### config.mk
export PLATFORM = asap7
export DESIGN_NAME = timer_array
export DESIGN_NICKNAME = d
export VERILOG_FILES = /design/src/rtl/timer_pkg.sv /design/src/rtl/timer_chan.sv /design/src/rtl/timer_array.sv
export SDC_FILE = /design/constraint.sdc
export NUM_CORES = 1
export LEC_CHECK = 0
export ABC_AREA = 1
export BUFFER_PORTS_ARGS = -buffer_cell BUFx2_ASAP7_75t_R
export CAP_MARGIN = 25
export CORE_AREA = 1 1 24.7 24.9
export CORNER = WC
export CTS_CLUSTER_SIZE = 40
export DETAILED_ROUTE_END_ITERATION = 16
export DIE_AREA = 0 0 25.7 25.9
export PLACE_DENSITY = 0.39
export RECOVER_POWER = 50
export SYNTH_ARGS = -nofsm -noshare
export SYNTH_HDL_FRONTEND = slang
export SYNTH_SLANG_ARGS = --single-unit
### constraint.sdc
# times in ps, capacitances in fF
create_clock -name S_AXIS_ACLK -period 610 [get_ports S_AXIS_ACLK]
set_input_delay 152.5 -clock S_AXIS_ACLK [delete_from_list [all_inputs] [get_ports S_AXIS_ACLK]]
set_output_delay 152.5 -clock S_AXIS_ACLK [all_outputs]
set_load 0.5 [all_outputs]
### src/rtl/timer_pkg.sv
// Shared types and helpers for the hold-timer bank.
package timer_pkg;

    typedef enum logic [1:0] {
        MODE_LEVEL  = 2'd0,
        MODE_PULSE  = 2'd1,
        MODE_STICKY = 2'd2,
        MODE_RSVD   = 2'd3
    } mode_t;

    // Channel-select width; a single channel still needs a 1-bit select.
    function automatic int ch_w(input int n);
        return (n <= 1) ? 1 : $clog2(n);
    endfunction

endpackage

### src/rtl/timer_chan.sv
// One hold timer: saturating counter, threshold compare, level/pulse/sticky output.
// Latency: output reflects the counter one cycle after each sampled input.
// Backpressure: none; free-running every cycle.
module timer_chan
    import timer_pkg::*;
#(
    parameter int               CNT_W     = 13,
    parameter logic [CNT_W-1:0] THR_INIT  = '0,
    parameter logic [1:0]       MODE_INIT = 2'd0
) (
    input  logic             S_AXIS_ACLK,
    input  logic             S_AXIS_ARESET,
    input  logic             ti,
    input  logic             cfg_we,
    input  logic [CNT_W-1:0] cfg_thr,
    input  logic [1:0]       cfg_mode,
    input  logic             clr,
    output logic             to,
    output logic [CNT_W-1:0] cnt
);

    logic [CNT_W-1:0] thr;
    logic [CNT_W-1:0] thr_e;
    mode_t            mode;
    logic             reached;
    logic             reached_q;
    logic             latch;

    // A zero threshold behaves as one so the output can never be high at cnt 0.
    assign thr_e   = (thr == '0) ? CNT_W'(1) : thr;
    assign reached = (cnt >= thr_e);

    always_ff @(posedge S_AXIS_ACLK) begin
        if (S_AXIS_ARESET) begin
            cnt       <= '0;
            thr       <= THR_INIT;
            mode      <= mode_t'(MODE_INIT);
            reached_q <= 1'b0;
            latch     <= 1'b0;
        end else begin
            if (!ti) begin
                cnt <= '0;
            end else if (cnt != '1) begin
                cnt <= cnt + CNT_W'(1);
            end

            if (cfg_we) begin
                thr       <= cfg_thr;
                mode      <= mode_t'(cfg_mode);
                reached_q <= 1'b0;
                latch     <= 1'b0;
            end else begin
                reached_q <= reached;
                // Set beats clear when both happen in the same cycle.
                if (mode == MODE_STICKY && reached) begin
                    latch <= 1'b1;
                end else if (clr) begin
                    latch <= 1'b0;
                end
            end
        end
    end

    always_comb begin
        to = reached;
        case (mode)
            MODE_PULSE:  to = reached & ~reached_q;
            MODE_STICKY: to = latch | reached;
            default:     to = reached;
        endcase
    end

endmodule

### src/rtl/timer_array.sv
// Bank of NUM_CH hold timers with per-channel config writes and counter readback.
// Latency: to follows each channel one cycle after sampling; rd_cnt is registered (1 cycle).
// Backpressure: none; config writes are single-cycle strobes, out-of-range channels dropped.
module timer_array
    import timer_pkg::*;
#(
    parameter int                      NUM_CH    = 5,
    parameter int                      CNT_W     = 13,
    parameter logic [NUM_CH*CNT_W-1:0] THR_INIT  = {13'd1085, 13'd34, 13'd1, 13'd31, 13'd34},
    parameter logic [NUM_CH*2-1:0]     MODE_INIT = '0,
    localparam int                     CH_W      = ch_w(NUM_CH)
) (
    input  logic              S_AXIS_ACLK,
    input  logic              S_AXIS_ARESET,
    input  logic [NUM_CH-1:0] ti,
    output logic [NUM_CH-1:0] to,
    input  logic              cfg_we,
    input  logic [CH_W-1:0]   cfg_ch,
    input  logic [CNT_W-1:0]  cfg_thr,
    input  logic [1:0]        cfg_mode,
    input  logic [NUM_CH-1:0] clr,
    input  logic [CH_W-1:0]   rd_ch,
    output logic [CNT_W-1:0]  rd_cnt
);

    logic [CNT_W-1:0] cnt_arr [NUM_CH];
    logic [CNT_W-1:0] rd_mux;

    // Only channels 0..NUM_CH-1 can match, so out-of-range writes fall through.
    for (genvar i = 0; i < NUM_CH; i++) begin : g_ch
        timer_chan #(
            .CNT_W     (CNT_W),
            .THR_INIT  (THR_INIT[i*CNT_W +: CNT_W]),
            .MODE_INIT (MODE_INIT[i*2 +: 2])
        ) u_chan (
            .S_AXIS_ACLK   (S_AXIS_ACLK),
            .S_AXIS_ARESET (S_AXIS_ARESET),
            .ti            (ti[i]),
            .cfg_we        (cfg_we && (cfg_ch == CH_W'(i))),
            .cfg_thr       (cfg_thr),
            .cfg_mode      (cfg_mode),
            .clr           (clr[i]),
            .to            (to[i]),
            .cnt           (cnt_arr[i])
        );
    end

    always_comb begin
        rd_mux = '0;
        for (int i = 0; i < NUM_CH; i++) begin
            if (rd_ch == CH_W'(i)) begin
                rd_mux = cnt_arr[i];
            end
        end
    end

    always_ff @(posedge S_AXIS_ACLK) begin
        if (S_AXIS_ARESET) begin
            rd_cnt <= '0;
        end else begin
            rd_cnt <= rd_mux;
        end
    end

endmodule

==> metrics <==
outcome=finished, violations left; failing checks=setup timing; final worst path period share=1.020; Clock Skew=about 11 ps; via count=9,666; CP Cell Sequence=AND2x2 -> OA21x2 -> AND2x2 -> AO21x1 -> NOR2x1 -> AOI21x1 -> BUFx3; syn nets=1,127; Mapped Avg Cell Area=approximately 0.13 µm²; CP startpoint kind=flop; # rows=88; LEAKAGE=approximately 2300 nW; Synth top area share=0.3414; FMAX=1.607 GHz; P_sw=around 0.00014 W; number of I/O port buffers=51; area leader, netlist=DFFHQNx1; Tightest Pin Transition=roughly 250 ps; Netlist cell types=42; H-tree depth=4; Final setup viols=5; dpl hpwl=2796 µm; Critical Path RT=458 ps; final hold vios=0; vias in the first global route=8,955; maximum vdd drop=2.128 mV; gr ovfl total=0; GRT Total Usage=0.06937; Die ar.=665.6 µm²; crit end category=primary output; CP top delay family=flip-flops; Antenna Cells=0; worst-case clock buffer depth=2; synthesized flop and latch total=163; design area=~160 µm²; Period minus WS final=a little over 600 ps; placed cell area=between 100 and 150 µm²; Post-Route WL=3751 µm; clk sinks=163; DRT Pass-1 Iters=4; residual DRC count=0; CP peak stage delay=about 110 ps; Sequential Power Share=0.406; most frequent cell after synthesis=INVx1; ys flop type=DFFHQNx1; Power Internal=between 0.0005 and 0.0006 W; clock share of power=0.508; Initial DRC Count=between 100 and 150; Worst path slowest cell=DFFHQNx2; Clock transition at path regs=around 19 ps; Worst Hold Class=input port to flop; most used cell along the critical path=AND2x2; CTS tree=done; pre-CTS WS=68.44 ps; Via density=just under 7; Power Density=4002 mW/mm²; Clock Latency Late Sink=121 ps; pin count of the biggest net entering global routing=34; Synth Instances=1,093; WP buf/inv=1; final net count=around 1.3k; mapped cell area=139.2 µm²; fraction of registers with async set/reset=0; RD Place Congestion=0.5490; critical path class=flop to primary output; max-slew violations=0; chip height=25.90 µm; initial core utilization=0.2478; Sw Share=0.2219; DRT antenna net count=0; clk root buf=BUFx8; P&R area growth vs syn=16.19%; top cells by area, synth=DFFHQNx1 (34%), OA21x2 (10%), XOR2x2 (5.6%); Commonest cells post-synth=INVx1 (175), DFFHQNx1 (163), OA21x2 (142); Top Ports=52; Logic pwr share=0.086; max_cap viols=0; Min Hold Slack=68.47 ps; crit path max fanout=5; Final WS setup=-12.31 ps; Seq/Total Area, Yosys=0.3414; Ys Warns=1; CORE AREA=562.0 µm²; share of layout cells above drive strength 1=0.4462; RSZ-0062 raised after global routing=yes; Crit path arrival time=470 ps; wire per inst=2.638 µm; chip width=25.70 µm; first-pass GRT wire length=5400 µm; Relative slew margins=0.2226; Inserted Clock Buffers=17
## area by class of cell
cell class | instances | area [µm²]
Timing Repair Buffer | 174 | 13.06
Clock buffer | 29 | 7.990
Inverter | 180 | 8.252
Multi-Input combinational cell | 698 | 79.52
Sequential cell | 163 | 47.65
Tap cell | 176 | 5.132
Fill cell | 2630 | 400.2
Clock inverter | 2 | 0.1750
## power by group through the flow
stage               combinational (W)  clock, W  sequential [W]
floorplan                   0.0000407         0        0.000270
global placement            0.0000525         0        0.000271
detailed placement          0.0000524         0        0.000271
CTS                         0.0000559  0.000334        0.000263
global route                0.0000591  0.000345        0.000263
finish                      0.0000558  0.000329        0.000263
## sequential cells by signal (all words and copies together), names as in the netlist
| name | cells |
|---|---|
| g_ch.u_chan.reached_q | 5 |
| g_ch.u_chan.thr | 65 |
| g_ch.u_chan.cnt | 65 |
| g_ch.u_chan.mode | 10 |
| g_ch.u_chan.latch | 5 |
| rd_cnt | 13 |
## worst paths after layout
kind | cells after the start | endpoint | slack (ps) | from
worst max-delay path | 7 | to[4] | -12 | g_ch[4].u_chan.cnt[9]
worst max register to register | 9 | g_ch[4].u_chan.cnt[6] | 104 | g_ch[4].u_chan.cnt[2]
worst min-delay path | 3 | g_ch[3].u_chan.latch | 68 | clr[3]
worst min register to register | 1 | g_ch[2].u_chan.mode[1] | 93 | g_ch[2].u_chan.mode[1]
## layout by cell type (no fill, tap or decap), types with 2 or more instances in the layout
cell type | Yosys | layout
NAND2x1 | 60 | 60
AND4x1 | 11 | 11
NAND3x2 | 5 | 5
NAND2x2 | 4 | 4
AND3x2 | 1 | 6
AOI21x1 | 62 | 62
AOI22x1 | 4 | 4
BUFx3 | 3 | 18
AND3x1 | 24 | 20
DFFHQNx1 | 163 | 155
BUFx24 | 0 | 4
XNOR2x2 | 38 | 38
NAND3x1 | 8 | 8
INVx1 | 175 | 158
AO21x1 | 60 | 60
MAJx2 | 24 | 24
NOR2x2 | 6 | 5
NOR3x2 | 3 | 3
OAI21x1 | 19 | 19
BUFx4f | 1 | 5
AND2x4 | 2 | 2
BUFx2 | 45 | 156
OA211x2 | 3 | 3
NOR3x1 | 16 | 16
OAI22x1 | 13 | 13
OA21x2 | 142 | 142
AND2x2 | 31 | 31
OR2x2 | 7 | 7
BUFx16f | 0 | 16
INVx3 | 3 | 5
NOR2x1 | 70 | 71
XOR2x2 | 49 | 49
INVx2 | 2 | 18
AO221x1 | 13 | 13
DFFHQNx2 | 0 | 8
OR3x1 | 15 | 15
## per-layer routing
layer	up-vias	track usage	routed length [µm]
M7	-	0	0
M6	0	0	0
M5	0	0.01894	91
M4	68	0.01810	146
M3	275	0.1419	1875
M2	5499	0.1577	1638
M1	3824	-	-
## metrics by stage
step	setup TNS [ps]	util	total power [W]	instances
after floorplan	0	-	0.0003103	1093
final	-38.08	0.2879	0.0006475	1422
after CTS	-79.42	0.2854	0.0006530	1402
after global placement	0	0.2603	0.0003234	1298
after global routing	-165.9	0.2879	0.0006664	1422
after detailed placement	0	0.2603	0.0003233	1298
## kinds of logic after synthesis
family | share of synthesized area
compound gates | 0.2489
simple gates | 0.1988
buf+inv | 0.08681
flops | 0.3414
xor+xnor | 0.1015
fa+ha+maj | 0.02262
## repair_timing
item	in CTS	in global routing
endpoints found under the hold margin	0	0
gates resized for setup	33	5
endpoints found under the setup margin	5	5
setup buffers	73	20
hold buffers	0	0
pin swaps	26	22
## worst reg2reg max path, stage by stage (launching register included)
cell and delay (ps):
DFFHQNx2 89, BUFx2 38, BUFx2 41, INVx1 21, NAND3x1 34, NOR3x1 46, NAND3x2 43, NOR3x2 31
NAND3x1 105, AOI21x1 40
Note: power is estimated with default switching activity, not from simulation.
